`src/rtl/user_id_capture.sv`:
```
// Qualifies the tie-cell project ID over several identical samples, latches it, compares it
// against the expected ID and serves ID/status bytes through a registered read port.
module user_id_capture #(
  parameter logic [31:0] USER_PROJECT_ID = 32'h0,
  parameter int unsigned STABLE_CYCLES   = 4,
  parameter int unsigned MAX_RETRY       = 3
) (
`ifdef USE_POWER_PINS
  inout  wire         VDD,
  inout  wire         VSS,
`endif
  input  logic        wb_clk_i,
  input  logic        wb_rst_i,
  input  logic [31:0] mask_rev,
  input  logic        recapture,
  input  logic        rd_en,
  input  logic [2:0]  rd_addr,
  output logic [7:0]  rd_data,
  output logic        rd_ack,
  output logic [31:0] id_value,
  output logic        id_valid,
  output logic        id_error,
  output logic        id_mismatch
);

  typedef enum logic [1:0] {
    SAMPLE = 2'd0,
    DONE   = 2'd1,
    FAIL   = 2'd2
  } state_e;

  localparam logic [3:0] STABLE_LAST = 4'(STABLE_CYCLES - 1);
  localparam logic [3:0] RETRY_LIMIT = 4'(MAX_RETRY);

  state_e      state_q,      state_d;
  logic [31:0] prev_q,       prev_d;
  logic [3:0]  stableCnt_q,  stableCnt_d;
  logic [3:0]  retryCnt_q,   retryCnt_d;
  logic        primed_q,     primed_d;
  logic [31:0] idValue_q,    idValue_d;
  logic        idValid_q,    idValid_d;
  logic        idError_q,    idError_d;
  logic        idMismatch_q, idMismatch_d;
  logic [7:0]  rdData_q,     rdData_d;
  logic        rdAck_q,      rdAck_d;
  logic [3:0]  retryNext;

  always_ff @(posedge wb_clk_i) begin
    if (wb_rst_i) begin
      state_q      <= SAMPLE;
      prev_q       <= 32'h0;
      stableCnt_q  <= 4'h0;
      retryCnt_q   <= 4'h0;
      primed_q     <= 1'b0;
      idValue_q    <= 32'h0;
      idValid_q    <= 1'b0;
      idError_q    <= 1'b0;
      idMismatch_q <= 1'b0;
      rdData_q     <= 8'h00;
      rdAck_q      <= 1'b0;
    end else begin
      state_q      <= state_d;
      prev_q       <= prev_d;
      stableCnt_q  <= stableCnt_d;
      retryCnt_q   <= retryCnt_d;
      primed_q     <= primed_d;
      idValue_q    <= idValue_d;
      idValid_q    <= idValid_d;
      idError_q    <= idError_d;
      idMismatch_q <= idMismatch_d;
      rdData_q     <= rdData_d;
      rdAck_q      <= rdAck_d;
    end
  end

  // Reads mux the current registers, so a read on a capture edge sees pre-update contents.
  always_comb begin
    rdAck_d  = rd_en;
    rdData_d = rdData_q;
    if (rd_en) begin
      case (rd_addr)
        3'd0:    rdData_d = idValue_q[7:0];
        3'd1:    rdData_d = idValue_q[15:8];
        3'd2:    rdData_d = idValue_q[23:16];
        3'd3:    rdData_d = idValue_q[31:24];
        3'd4:    rdData_d = {5'b0, idMismatch_q, idError_q, idValid_q};
        default: rdData_d = 8'h00;
      endcase
    end
  end

  always_comb begin
    state_d      = state_q;
    prev_d       = prev_q;
    stableCnt_d  = stableCnt_q;
    retryCnt_d   = retryCnt_q;
    primed_d     = primed_q;
    idValue_d    = idValue_q;
    idValid_d    = idValid_q;
    idError_d    = idError_q;
    idMismatch_d = idMismatch_q;
    retryNext    = (retryCnt_q == 4'hF) ? retryCnt_q : retryCnt_q + 4'd1;

    if (recapture) begin
      state_d      = SAMPLE;
      stableCnt_d  = 4'h0;
      retryCnt_d   = 4'h0;
      primed_d     = 1'b0;
      idValid_d    = 1'b0;
      idError_d    = 1'b0;
      idMismatch_d = 1'b0;
    end else begin
      case (state_q)
        SAMPLE: begin
          prev_d = mask_rev;
          // The first sample after reset or recapture only seeds prev.
          if (!primed_q) begin
            primed_d = 1'b1;
          end else if (mask_rev == prev_q) begin
            if (stableCnt_q >= STABLE_LAST) begin
              idValue_d    = mask_rev;
              idValid_d    = 1'b1;
              idMismatch_d = (mask_rev != USER_PROJECT_ID);
              state_d      = DONE;
            end else if (stableCnt_q != 4'hF) begin
              stableCnt_d = stableCnt_q + 4'd1;
            end
          end else begin
            stableCnt_d = 4'h0;
            retryCnt_d  = retryNext;
            if (retryNext >= RETRY_LIMIT) begin
              idValue_d = mask_rev;
              idError_d = 1'b1;
              state_d   = FAIL;
            end
          end
        end
        DONE:    state_d = DONE;
        FAIL:    state_d = FAIL;
        default: state_d = SAMPLE;
      endcase
    end
  end

  assign rd_data     = rdData_q;
  assign rd_ack      = rdAck_q;
  assign id_value    = idValue_q;
  assign id_valid    = idValid_q;
  assign id_error    = idError_q;
  assign id_mismatch = idMismatch_q;

endmodule

```
`config.mk`:
```
export PLATFORM = asap7
export DESIGN_NAME = user_id_capture
export DESIGN_NICKNAME = d
export VERILOG_FILES = /design/src/rtl/user_id_capture.sv
export SDC_FILE = /design/constraint.sdc
export NUM_CORES = 1
export LEC_CHECK = 0
export BUFFER_PORTS_ARGS = -buffer_cell BUFx4_ASAP7_75t_R
export CORE_MARGIN = 0.75
export CORE_UTILIZATION = 50
export CORNER = BC
export CTS_BUF_LIST = BUFx8_ASAP7_75t_R
export CTS_CLUSTER_DIAMETER = 15
export CTS_CLUSTER_SIZE = 28
export DETAILED_ROUTE_END_ITERATION = 8
export PLACE_DENSITY = 0.71
export SYNTH_ARGS = -nofsm -noshare
export SYNTH_HDL_FRONTEND = slang
export SYNTH_SLANG_ARGS = --single-unit
```
`constraint.sdc`:
```
# times in ps, capacitances in fF
create_clock -name wb_clk_i -period 290 [get_ports wb_clk_i]
set_input_delay 29 -clock wb_clk_i [delete_from_list [all_inputs] [get_ports wb_clk_i]]
set_output_delay 29 -clock wb_clk_i [all_outputs]
set_load 2 [all_outputs]
```
Yosys cells after proc, flatten, opt, wreduce, memory -nomap -nowiden
Cells that the tools add are included.
Word-level totals
  bits of input ports: 39
  output and inout bits: 44
  logic and storage cells: 57
  register bits: 87
Operators by class
  $add $sub $neg: 2
  equal/unequal tests: 15
  magnitude comparators: 2
  reduce and logical (&&, ||, !) cells: 12
  mux-type cells: 13
  bitwise logic cells: 2
Operators by type and width (count)
  2-to-1 mux 32 bit: 3
  one-hot mux 8 bit (5 select lines): 1
  equality test 32 bit: 1
  nonzero test 32 bit: 1
  2-to-1 mux 4 bit: 4
  AND reduction 4 bit: 3
  adder 4 x 1 -> 4 bit, second input constant: 2
  >= comparator 4 x 2 -> 1 bit, second input constant: 2
  2-to-1 mux 2 bit: 4
  equality test 3 x 2 -> 1 bit, second input constant: 2
  != test 3 bit, second input constant: 2
  one-hot mux 2 bit (3 select lines): 1
  AND reduction 3 bit: 2
  AND reduction 5 bit: 1
  equality test 4 bit, second input constant: 1
  != test 2 x 1 -> 1 bit, second input constant: 2
  != test 2 bit, second input constant: 2
  != test 4 bit, second input constant: 1
  equality test 3 x 1 -> 1 bit, second input constant: 1
  equality test 3 bit, second input constant: 1
  logical NOT 3 bit: 1
  equality test 2 x 1 -> 1 bit, second input constant: 1
  equality test 2 bit, second input constant: 1
  logical NOT 2 bit: 1
  4 further kinds: 5

Depth between registers and ports, before layout
Gate-level depths: netlist (run 1).
  word-level depth: 7
  gate-level depth with buffers: 7
  mapped depth without buffers: 6

Worst setup path before layout (run 1)
Ideal clock, no wire load.
  kind: reg-to-reg
  from: register prev_q[14]
  to: register idValue_q[11] (netlist: id_value[11])
  data arrival time: 226.5 ps
  required time: 274.8 ps
  stages on the path, launching flop included: 8
  buffers on the path: 1
  period minus slack after synthesis: 241.7 ps
  slack: 48.3 ps
  cells stage by stage: DFFHQNx1 -> XNOR2x2 -> OR4x1 -> OR5x1 -> OR4x2 -> NAND2x2 -> BUFx4f -> OA211x2
Between the ends
  word-level cells in the longest chain between the ends: 3
  elaborated cells on any way between the ends: 5
  those cells by class: eq/ne (2); mux (1); reduce/logical (2)
Ends and longest elaborated chain
  start, declared: line 36  | logic [31:0] prev_q, prev_d;
  start signal, assigned: line 63  | prev_q <= prev_d;
  equality test 32 bit (*): line 119  | end else if (mask_rev == prev_q) begin
  != test 2 x 1 -> 1 bit (no source line) / nonzero test 2 bit (equally long branches)
  AND reduction 5 bit (no source line)
  end signal, assigned: line 67  | idValue_q <= idValue_d;
  end, declared: line 40  | logic [31:0] idValue_q, idValue_d;
Every way passes the cells marked *; elsewhere a longest branch is shown, timed or not.
A chain may end at the register's enable or synchronous reset.

Worst setup path after layout (run 1)
  from: register prev_q[14]
  to: register idValue_q[15] (netlist: id_value[15])
Same word-level chain as after synthesis.

==> results by group, run 1 <==
Floorplanning
  • Core ar.: 126 um2
  • Die area: between 150 and 200 um2
  • Die width: 12.9 um
  • Die height: ~13 um
  • Cell Rows: 41
  • Starting Density: 0.516
  • IO Pins: 83

Cells and area
  • Final core occ: 0.605
  • Layout filler cell count: approximately 650
  • Antenna Cells: 0
  • Layout Nets: between 500 and 600
  • Layout area overhead: 17.4%
  • Layout cell share with drive strength beyond 1: 0.442

Placed design
  • HPWL after DPL: 1040 um
  • I/O Buffers: 82
  • RePlAce Congestion: between 0.5 and 0.6
  • Dpl ws: 30.9 ps

Timing
  • RSZ-0062 raised after global routing: no
  • Worst Hold Margin: around 7 ps
  • Post-route clock period utilization: 0.886
  • Max frequency: between 3000 and 4000 MHz
  • Rel. slew slack: 0.450
  • # setup viols final: 0
  • Worst slew pin tran: roughly 180 ps
  • PnR worst setup slack: around 33 ps
  • Fin Setup TNS: 0 ps
  • Final hold violations: 0
  • Min Tclk post-route: 257 ps
  • Clock Skew: ~2.9 ps
  • Pins Over Slew Limit: 0

Detailed routing
  • Via count: 4661
  • Detailed router's first-iteration violation count: 76
  • Via-per-instance ratio: 7.33
  • DRT Pass-1 Iters: 3
  • DR WL/cell: between 2 and 2.5 um
  • Post-DRT Antenna Nets: 0
  • Detailed-route DRC error count: 0
  • Routed wire length: 1360 um

Synthesis
  • Mapped Area: 64.7 um2
  • Main combinational cell family by area after synthesis: compound AO/OA/AOI/OAI gates
  • Largest area contributor in the netlist: DFFHQNx1
  • Area fraction in and, or, nand and nor cells after synthesis: 0.163
  • Number of synthesis warnings: 1
  • Synth Register Bits: a little under 90
  • Mapped Nets: ~520
  • Xor/xnor cell area share of the yosys netlist: 0.109
  • Syn_area_per_cell: between 0.1 and 0.15 um2
  • Sequential area share after synthesis: 0.392
  • Share of the synthesized area in the top cell type: 0.392
  • Post-synthesis adder-cell area fraction: 0
  • Syn Inst Count: approximately 480
  • Complex-gate fraction of the synthesized area: 0.253
  • Top cells by area, synth: DFFHQNx1 39%, OA211x2 14%, XOR2x2 7.9%
  • Distinct cells, synth: 30

Clocking
  • Clock buffer depth: 2
  • CTS tree: built
  • PostCTS Resize Cnt: 0
  • CTS root buffer: BUFx8
  • Clock buffers created by TritonCTS: 9
  • # hold bufs at CTS: 0
  • Sink Count: 87
  • Post-CTS Setup Inserts: 0
  • Htree depth: 3
  • Clk Latency, worst-skew pair: around 42 ps
  • Clock slew at reported path FFs: 15 ps

Worst setup path
  • Critical path class: reg -> reg
  • CP endpoint kind: register
  • CP Max Fanout: 32
  • Slowest CP cell: DFFHQNx1
  • CP Launch Type: register
  • CP arrival: about 290 ps
  • Cell Chain, Critical Path: XNOR2x2 -> OR4x1 -> OR5x1 -> OR4x2 -> NAND2x2 -> OA211x2
  • Worst stage delay on the critical path: between 40 and 50 ps
  • Worst Path Required: about 320 ps

Global route
  • Largest net degree at the start of global routing: 65
  • First-pass GRT wire length: roughly 2100 um
  • GRT Overall Usage: 0.103
  • Vias in the first global route: between 4000 and 5000
  • Overflow after GRT: 0

Power and ir drop
  • Power Density: around 13000 nW/um2
  • Leakage: a little over 50 nW
  • Worst vdd ir: between 0.004 and 0.005 V

Hold path
  • Worst min path class: in -> reg

Outcome
  • Status: completed

Run
  • Maxcap violations: 0
==> logic make-up (layout without fill, tap and decap cells) <==
family,count (synthesis),after routing
AO/OA/AOI/OAI,145,145
AND/OR/NAND/NOR,114,114
buffers and inverters,92,164
flip-flops,87,87
XOR/XNOR,44,44
==> cell type report <==
| class | count | area, um2 | area share |
|---|---|---|---|
| clock buffers | 9 | 1.57 | 0.0207 |
| clock inverters | 7 | 1.08 | 0.0142 |
| inverters | 60 | 2.62 | 0.0345 |
| multi-input cells | 303 | 34.0 | 0.447 |
| flip-flops and latches | 87 | 25.4 | 0.334 |
| well taps | 82 | 2.39 | 0.0315 |
| repair buffers | 88 | 8.95 | 0.118 |
==> routing by layer <==
metal / global-route usage / wire length (um) / vias to the layer above
M5: 0.0354 / 41 / 0
M1: - / - / 1821
M3: 0.200 / 647 / 292
M2: 0.241 / 540 / 2497
M4: 0.0292 / 129 / 51
M7: 0 / 0 / -
M6: 0 / 0 / 0
==> worst paths after layout <==
kind	startpoint	endpoint	slack, ps	depth (start not counted)
hold / removal	wb_rst_i	rd_data[3]	7	2
setup reg to reg	prev_q[14]	id_value[15]	33	6
hold reg to reg	id_valid	id_valid	41	1
setup / recovery	prev_q[14]	id_value[15]	33	6
==> worst max-delay path: cells and delay by family (launching register included) <==
| family | cells | cell delay [ps] |
|---|---|---|
| AOI/OAI and AO/OA | 1 | 32 |
| DFF | 1 | 47 |
| xor gates and xnor gates | 1 | 28 |
| and+or+nand+nor | 4 | 135 |
==> power breakdown <==
| group | switching [mW] | total, mW | leakage, nW | internal, mW |
|---|---|---|---|---|
| Combinational | 0.0622 | 0.149 | 35.3 | 0.0873 |
| Clock | 0.184 | 0.342 | 1.88 | 0.158 |
| Sequential | 0.0149 | 0.482 | 14.2 | 0.467 |
| Total | 0.261 | 0.973 | 51.3 | 0.712 |
==> state kept, by name (all words and copies together) (netlist names) <==
| name | flops |
|---|---|
| primed_q | 1 |
| stableCnt_q | 4 |
| prev_q | 32 |
| id_mismatch | 1 |
| retryCnt_q | 4 |
| rd_ack | 1 |
| id_value | 32 |
| rd_data | 8 |
| id_error | 1 |
| state_q | 2 |
| id_valid | 1 |
==> synthesized netlist by cell type <==
library cell  instances
OA211x2              80
AOI21x1               3
BUFx4f                3
AOI221x1              1
DFFHQNx1             87
NAND2x2               1
OR2x2                 5
BUFx6f                3
AND3x1                9
OAI22x1               1
AND4x1               13
AOI211x1              8
XOR2x2               32
OR5x1                 5
OR4x1                 9
NOR2x1                6
OR3x1                17
AND2x2                2
OAI21x1               3
BUFx2                23
NAND2x1              45
XNOR2x1               1
OA21x2                5
OA222x2               2
BUFx3                 3
INVx1                60
OA22x2                1
OR4x2                 2
XNOR2x2              11
AO21x1               41
==> layout by cell type, fill, tap and decap left out, drive strengths merged <==
cell type  Yosys  final
BUF           32     97
DFFHQN        87     87
OA211         80     80
INV           60     65
NAND2         46     46
AO21          41     41
XOR2          32     32
OR3           17     17
AND4          13     13
XNOR2         12     12
OR4           11     11
AND3           9      9
AOI211         8      8
NOR2           6      6
OR2            5      5
OR5            5      5
OA21           5      5
AOI21          3      3
OAI21          3      3
AND2           2      2
OA222          2      2
CKINVDC        0      2
AOI221         1      1
OAI22          1      1
OA22           1      1
==> stage by stage <==
| step | total power, mW | instance area (um2) | std cells |
|---|---|---|---|
| finish | 0.973 | 76.0 | 636 |
| global route | 0.995 | 76.0 | 636 |
| CTS | 0.976 | 76.0 | 636 |
| detailed placement | 0.645 | 73.3 | 620 |
| global placement | 0.644 | 73.3 | 620 |
| floorplan | 0.604 | 64.7 | 482 |
(Power assumes the default switching activity.)
==> run 2, diff against run 1 <==
--- a/config.mk
+++ b/config.mk
@@ -6,6 +6,7 @@
 export NUM_CORES = 1
 export LEC_CHECK = 0
 export BUFFER_PORTS_ARGS = -buffer_cell BUFx4_ASAP7_75t_R
+export CORE_ASPECT_RATIO = 1.1
 export CORE_MARGIN = 0.75
 export CORE_UTILIZATION = 50
 export CORNER = BC
==> constraint.sdc (replaced) <==
# times in ps, capacitances in fF
create_clock -name wb_clk_i -period 251 [get_ports wb_clk_i]
set_input_delay 25.1 -clock wb_clk_i [delete_from_list [all_inputs] [get_ports wb_clk_i]]
set_output_delay 25.1 -clock wb_clk_i [all_outputs]
set_load 2 [all_outputs]
==> results by group, run 2 (synthesized netlist as in run 1, its figures left out) <==
Outcome
  • Status: completed

Worst setup path
  • CP Launch Point: prev_q[14]
  • CP Launch Type: register
  • FF-to-FF Start: prev_q[14]
  • CP endpoint kind: register
  • Critical path class: reg -> reg
  • CP arrival: 276 ps (-15 ps)
  • CP Max Fanout: 20 (-38%)
  • Worst Path Required: 290 ps (-34 ps)

Cells and area
  • Area occupied by multi-input gates: 34.0 um2 (unchanged)
  • Layout cell share with drive strength beyond 1: 0.460 (+0.0178)
  • Layout Nets: 610 (+3.7%)
  • Layout area overhead: 20.1%
  • Layout filler cell count: 648 (+0.31%)
  • Non-filler cells, final: 662 (+4.1%)
  • Register area: 25.4 um2 (unchanged)
  • Most frequent cells in the layout: 87 x DFFHQNx1, 82 x BUFx4, 80 x OA211x2
  • Final core occ: 0.620 (+0.0144)
  • Commonest non-fill, non-tap cell in the layout: DFFHQNx1
  • Antenna Cells: 0 (unchanged)

Hold path
  • Worst min path class: in -> reg
  • Hold wc startpoint: wb_rst_i

Detailed routing
  • DRT M2 WL: 528 um (-2.2%)
  • DR WL/cell: 2.11 um (-1.5%)
  • Via count: 4738 (+1.7%)
  • Detailed router's first-iteration violation count: 128 (+68%)
  • M3 Wirelength: 691 um (+6.8%)
  • DR top layer: M5
  • Routed wire length: 1390 um (+2.6%)
  • Detailed-route DRC error count: 0 (unchanged)
  • Via-per-instance ratio: 7.16 (-2.3%)
  • M4 wire length: 133 um (+3.1%)
  • Post-DRT Antenna Nets: 0 (unchanged)
  • DRT Pass-1 Iters: 4 (+1)

Timing
  • Worst slew pin tran: 167 ps (-8.93 ps)
  • Pins Over Slew Limit: 0 (unchanged)
  • Clock Skew: 2.90 ps (-0.0133 ps)
  • RSZ-0062 raised after global routing: no
  • Min Tclk post-route: 237 ps (-19.9 ps)
  • Fin Setup TNS: 0 ps (unchanged)
  • Max frequency: 4220 MHz (+8.4%)
  • Post-route clock period utilization: 0.945 (+0.0585)
  • Worst Hold Margin: 3.80 ps (-3.21 ps)
  • Rel. slew slack: 0.478 (+0.0279)
  • Final hold violations: 0 (unchanged)
  • # setup viols final: 0 (unchanged)

Floorplanning
  • Die area: 166 um2 (about the same)
  • Cell Rows: 43 (+4.9%)
  • IO Pins: 83 (unchanged)
  • Die width: 12.3 um (-4.1%)
  • Core ar.: 125 um2 (-0.12%)
  • Die height: 13.4 um (+4.3%)
  • Starting Density: 0.516 (+0.000600)

Run
  • Maxcap violations: 0 (unchanged)

Power and ir drop
  • Comb pwr share: 0.166 (+0.012)
  • Leakage: 53.5 nW (+4.2%)
  • P_int: 0.855 mW (+20%)
  • Worst vdd ir: 0.00696 V (+59%)
  • Psw: 0.275 mW (+5.4%)
  • Clock Power Share: 0.343 (-0.008)
  • Overall power: 1.13 mW (+16%)
  • Power Density: 14500 nW/um2 (+14%)
  • Switching share of power: 0.244 (-0.0248)
  • Sequential power share: 0.491 (-0.004)

Clocking
  • Clock buffers created by TritonCTS: 9 (unchanged)
  • # hold bufs at CTS: 0 (unchanged)
  • Htree depth: 3 (unchanged)
  • Clk Latency, worst-skew pair: 41 ps (about the same)
  • CTS tree: built
  • Post-CTS Setup Inserts: 0 (unchanged)
  • Clock buffer depth: 2 (unchanged)
  • PostCTS Resize Cnt: 0 (unchanged)
  • Clock slew at reported path FFs: 14 ps (about the same)
  • CTS root buffer: BUFx8
  • Sink Count: 87 (unchanged)

Placed design
  • RePlAce Congestion: 0.567 (-0.75%)
  • Dpl cells: 646 (+4.2%)
  • I/O Buffers: 82 (unchanged)
  • HPWL after DPL: 1100 um (+5.4%)

Global route
  • Overflow after GRT: 0 (unchanged)
  • First-pass GRT wire length: 2180 um (+2.4%)
  • Largest net degree at the start of global routing: 65 (unchanged)
  • Vias in the first global route: 4354 (+2.0%)
  • GRT Overall Usage: 0.104 (+0.000949)
==> run 2: changes by cell type in the layout (fill, tap and decap cells not counted) <==
cell	delta
CKINVDCx5p33	-2
BUFx8	+2
BUFx6f	+2
BUFx3	+20
INVx4	-2
INVx3	+2
INVx1	+2
INVx5	-2
==> run 2: critical path, stage by stage, from the launching register on <==
cell	delay, ps
DFFHQNx1	42
XNOR2x2	27
OR4x1	25
OR5x1	35
OR4x2	38
BUFx6f	21
AO21x1	18
OA211x2	25
==> run 2: final timing paths <==
check / depth (start not counted) / to / slack, ps
hold reg to reg: 1 / id_valid / 41
hold / removal: 2 / rd_data[4] / 4
setup / recovery: 7 / id_value[20] / 14
setup reg to reg: 7 / id_value[20] / 14
==> run 2: cell type report <==
type / instances / share of cell area
multi-input cells: 303 / 0.438
flip-flops and latches: 87 / 0.326
repair buffers: 110 / 0.141
inverters: 60 / 0.0338
well taps: 86 / 0.0323
clock buffers: 11 / 0.0248
clock inverters: 5 / 0.00375
==> run 2: metrics by stage <==
step | cell area (um2) | setup WS (ps)
floorplan | 64.7 | 9.32
global placement | 75.5 | 9.93
detailed placement | 75.5 | 9.55
CTS | 77.7 | 15.2
global route | 77.7 | 6.78
finish | 77.7 | 13.8
==> run 2: routing by layer <==
metal	up-vias	global-route usage
M1	1865	-
M2	2544	0.244
M3	277	0.210
M4	52	0.0238
M5	0	0.0294
M6	0	0
M7	-	0
==> run 2: power by group through the flow <==
stage                     Combinational [mW]  Sequential, mW  Clock [mW]
after floorplan                        0.127           0.572           0
after global routing                   0.195           0.555       0.407
after CTS                              0.187           0.555       0.391
final                                  0.187           0.555       0.388
after detailed placement               0.187           0.571           0
after global placement                 0.185           0.571           0
==> run 3, diff against run 2 <==
--- a/config.mk
+++ b/config.mk
@@ -5,6 +5,7 @@
 export SDC_FILE = /design/constraint.sdc
 export NUM_CORES = 1
 export LEC_CHECK = 0
+export ABC_AREA = 1
 export BUFFER_PORTS_ARGS = -buffer_cell BUFx4_ASAP7_75t_R
 export CORE_ASPECT_RATIO = 1.1
 export CORE_MARGIN = 0.75
@@ -14,7 +15,8 @@
 export CTS_CLUSTER_DIAMETER = 15
 export CTS_CLUSTER_SIZE = 28
 export DETAILED_ROUTE_END_ITERATION = 8
-export PLACE_DENSITY = 0.71
+export GPL_TIMING_DRIVEN = 0
+export PLACE_DENSITY = 0.7
 export SYNTH_ARGS = -nofsm -noshare
 export SYNTH_HDL_FRONTEND = slang
 export SYNTH_SLANG_ARGS = --single-unit
==> results by group, run 3 <==
Detailed routing
  • Detailed router's first-iteration violation count: 73 (-43%)
  • Via-per-instance ratio: 6.76 (-5.6%)
  • DRT M2 WL: 656 um (+24%)
  • M4 wire length: 104 um (-22%)
  • DR top layer: M5
  • Routed wire length: 1700 um (+22%)
  • Detailed-route DRC error count: 0 (unchanged)
  • DR WL/cell: 2.03 um (-3.5%)
  • M3 Wirelength: 875 um (+27%)
  • Via count: 5656 (+19%)
  • Post-DRT Antenna Nets: 0 (unchanged)
  • DRT Pass-1 Iters: 4 (unchanged)

Synthesis
  • Top cells by area, synth: DFFHQNx1 31%, NOR2x2 6.5%, XOR2x2 6.4%
  • Largest area contributor in the netlist: DFFHQNx1
  • Synth Flop Type: DFFHQNx1
  • Post-synthesis adder-cell area fraction: 0 (unchanged)
  • Main combinational cell family by area after synthesis: simple AND/OR/NAND/NOR gates
  • Mapped Area: 83.1 um2 (+28%)
  • Commonest cells post-synth: 116 x INVx1, 87 x DFFHQNx1, 47 x NAND2x1
  • Synth Register Bits: 87 (unchanged)
  • Syn Inst Count: 643 (+33%)
  • Distinct cells, synth: 37 (+23%)
  • Most common cell in the netlist: INVx1
  • Syn_area_per_cell: 0.129 um2 (-3.7%)
  • Mapped Nets: 682 (+31%)
  • Xor/xnor cell area share of the yosys netlist: 0.113 (+0.00355)
  • Number of synthesis warnings: 1 (unchanged)
  • Synth async-reset ratio: 0 (unchanged)
  • Area fraction in and, or, nand and nor cells after synthesis: 0.257 (+0.0943)
  • Sequential area share after synthesis: 0.305 (-0.0867)
  • Share of the synthesized area in the top cell type: 0.305 (-0.0867)
  • Complex-gate fraction of the synthesized area: 0.217 (-0.0358)

Timing
  • Rel. slew slack: 0.792 (+0.314)
  • PnR worst setup slack: 25.5 ps (+11.7 ps)
  • Pins Over Slew Limit: 0 (unchanged)
  • Post-route clock period utilization: 0.898 (-0.0467)
  • Final hold violations: 0 (unchanged)
  • # setup viols final: 0 (unchanged)
  • Worst slew pin tran: 66.5 ps (-101 ps)
  • Min Tclk post-route: 225 ps (-11.7 ps)
  • Max frequency: 4440 MHz (+5.2%)
  • RSZ-0062 raised after global routing: no
  • Clock Skew: 3.89 ps (+0.994 ps)
  • Fin Setup TNS: 0 ps (unchanged)

Power and ir drop
  • Overall power: 1.28 mW (+13%)
  • Power Density: 13200 nW/um2 (-9.3%)
  • Worst vdd ir: 0.00518 V (-25%)
  • Leakage: 63.9 nW (+19%)

Cells and area
  • Final core occ: 0.599 (-0.0206)
  • Most frequent cells in the layout: 116 x INVx1, 87 x DFFHQNx1, 80 x BUFx4
  • Layout cell share with drive strength beyond 1: 0.410 (-0.0501)
  • Non-filler cells, final: 837 (+26%)
  • Antenna Cells: 0 (unchanged)
  • Commonest non-fill, non-tap cell in the layout: INVx1
  • Layout Nets: 773 (+27%)
  • Layout area overhead: 16.9%

Worst setup path
  • CP Launch Type: register
  • Worst stage delay on the critical path: 42 ps (about the same)
  • CP endpoint kind: register
  • CP arrival: 261 ps (-15 ps)
  • Cell Chain, Critical Path: XOR2x2 -> NAND2x2 -> INVx3 -> NAND2x2 -> NOR2x2 -> NAND2x2 -> NOR3x1 -> OAI21x1 -> BUFx6f -> OAI21x1 -> NOR2x2
  • Worst Path Required: 286 ps (-4 ps)
  • CP Max Fanout: 10 (-50%)
  • CP top delay family: simple AND/OR/NAND/NOR gates
  • Crit path top cell by count: NAND2x2
  • Slowest CP cell: DFFHQNx1
  • Critical path class: reg -> reg
  • Buf/Inv on CP: 2 (+1)

Floorplanning
  • Die height: 15.0 um (+12%)
  • IO Pins: 83 (unchanged)
  • Starting Density: 0.512 (-0.00371)
  • Core ar.: 162 um2 (+29%)
  • Die area: 207 um2 (+25%)
  • Cell Rows: 49 (+14%)
  • Die width: 13.8 um (+12%)

Global route
  • GRT Overall Usage: 0.103 (-0.000966)
  • Vias in the first global route: 5501 (+26%)
  • Largest net degree at the start of global routing: 18 (-72%)
  • First-pass GRT wire length: 2680 um (+23%)
  • Overflow after GRT: 0 (unchanged)

Clocking
  • Clock slew at reported path FFs: 15 ps (+2 ps)
  • Clock buffer depth: 2 (unchanged)
  • CTS root buffer: BUFx8
  • Clock buffers created by TritonCTS: 9 (unchanged)
  • Sink Count: 87 (unchanged)
  • Clk Latency, worst-skew pair: 45 ps (+4 ps)
  • CTS tree: built
  • Htree depth: 3 (unchanged)

Placed design
  • Dpl ws: 23.5 ps (+13.9 ps)
  • HPWL after DPL: 1420 um (+29%)
  • I/O Buffers: 79 (-3.7%)
  • Dpl cells: 820 (+27%)
  • RePlAce Congestion: 0.575 (+1.5%)

Outcome
  • Status: completed

Run
  • Maxcap violations: 0 (unchanged)

Hold path
  • Worst min path class: in -> reg
==> run 3: layout make-up <==
| class | instances | area [um2] |
|---|---|---|
| buffer | 27 | 3.40 |
| inverter | 123 | 5.53 |
| clock buffer | 10 | 1.75 |
| multi-input combinational | 406 | 48.8 |
| timing repair buffer | 80 | 8.14 |
| fill | 897 | 65.0 |
| sequential | 87 | 25.4 |
| clock inverter | 6 | 1.33 |
| tap | 98 | 2.86 |
==> run 3: layer usage <==
layer  global-route usage  vias to the layer above
M1                      -                     2243
M2                  0.225                     3066
M3                  0.222                      274
M4                 0.0169                       73
M5                 0.0363                        0
M6                      0                        0
M7                      0                        -
==> run 3: through the flow <==
step | hold WS [ps] | cell area (um2)
finish | 0.772 | 97.2
detailed placement | 39.8 | 94.0
CTS | 0.752 | 97.2
global route | 1.17 | 97.2
floorplan | 38.0 | 83.1
global placement | 39.1 | 94.0
==> run 3: final timing paths <==
path | startpoint | end | slack (ps) | cells past startpoint
min | wb_rst_i | rd_ack | 0.8 | 2
min reg2reg | stableCnt_q[1] | stableCnt_q[1] | 40 | 1
max | prev_q[10] | id_value[17] | 26 | 11
max reg2reg | prev_q[10] | id_value[17] | 26 | 11
==> run 3: where the power goes <==
group	leakage (nW)	switching [mW]	internal (mW)
Sequential	14.2	0.0169	0.539
Clock	2.14	0.231	0.205
Combinational	47.6	0.151	0.138
==> run 3: logic make-up (layout without fill, tap and decap cells) <==
kind of cell    after synthesis  count (layout)
xor+xnor                     58              58
buf+inv                     150             246
simple gates                195             195
flops                        87              87
compound gates              153             153
==> run 3: timing repair <==
item                                    4_1_cts  5_1_grt
setup buffers                                 0        0
hold buffers                                  1        0
endpoints found under the hold margin         2        0
endpoints found under the setup margin        0        0
resized for setup                             0        0
==> run 3: worst register-to-register path, delay by kind of cell (launching register included) <==
family / cells / stage delay (ps)
simple gates: 6 / 67
compound gates: 2 / 44
buf+inv: 2 / 37
flops: 1 / 42
xor+xnor: 1 / 27
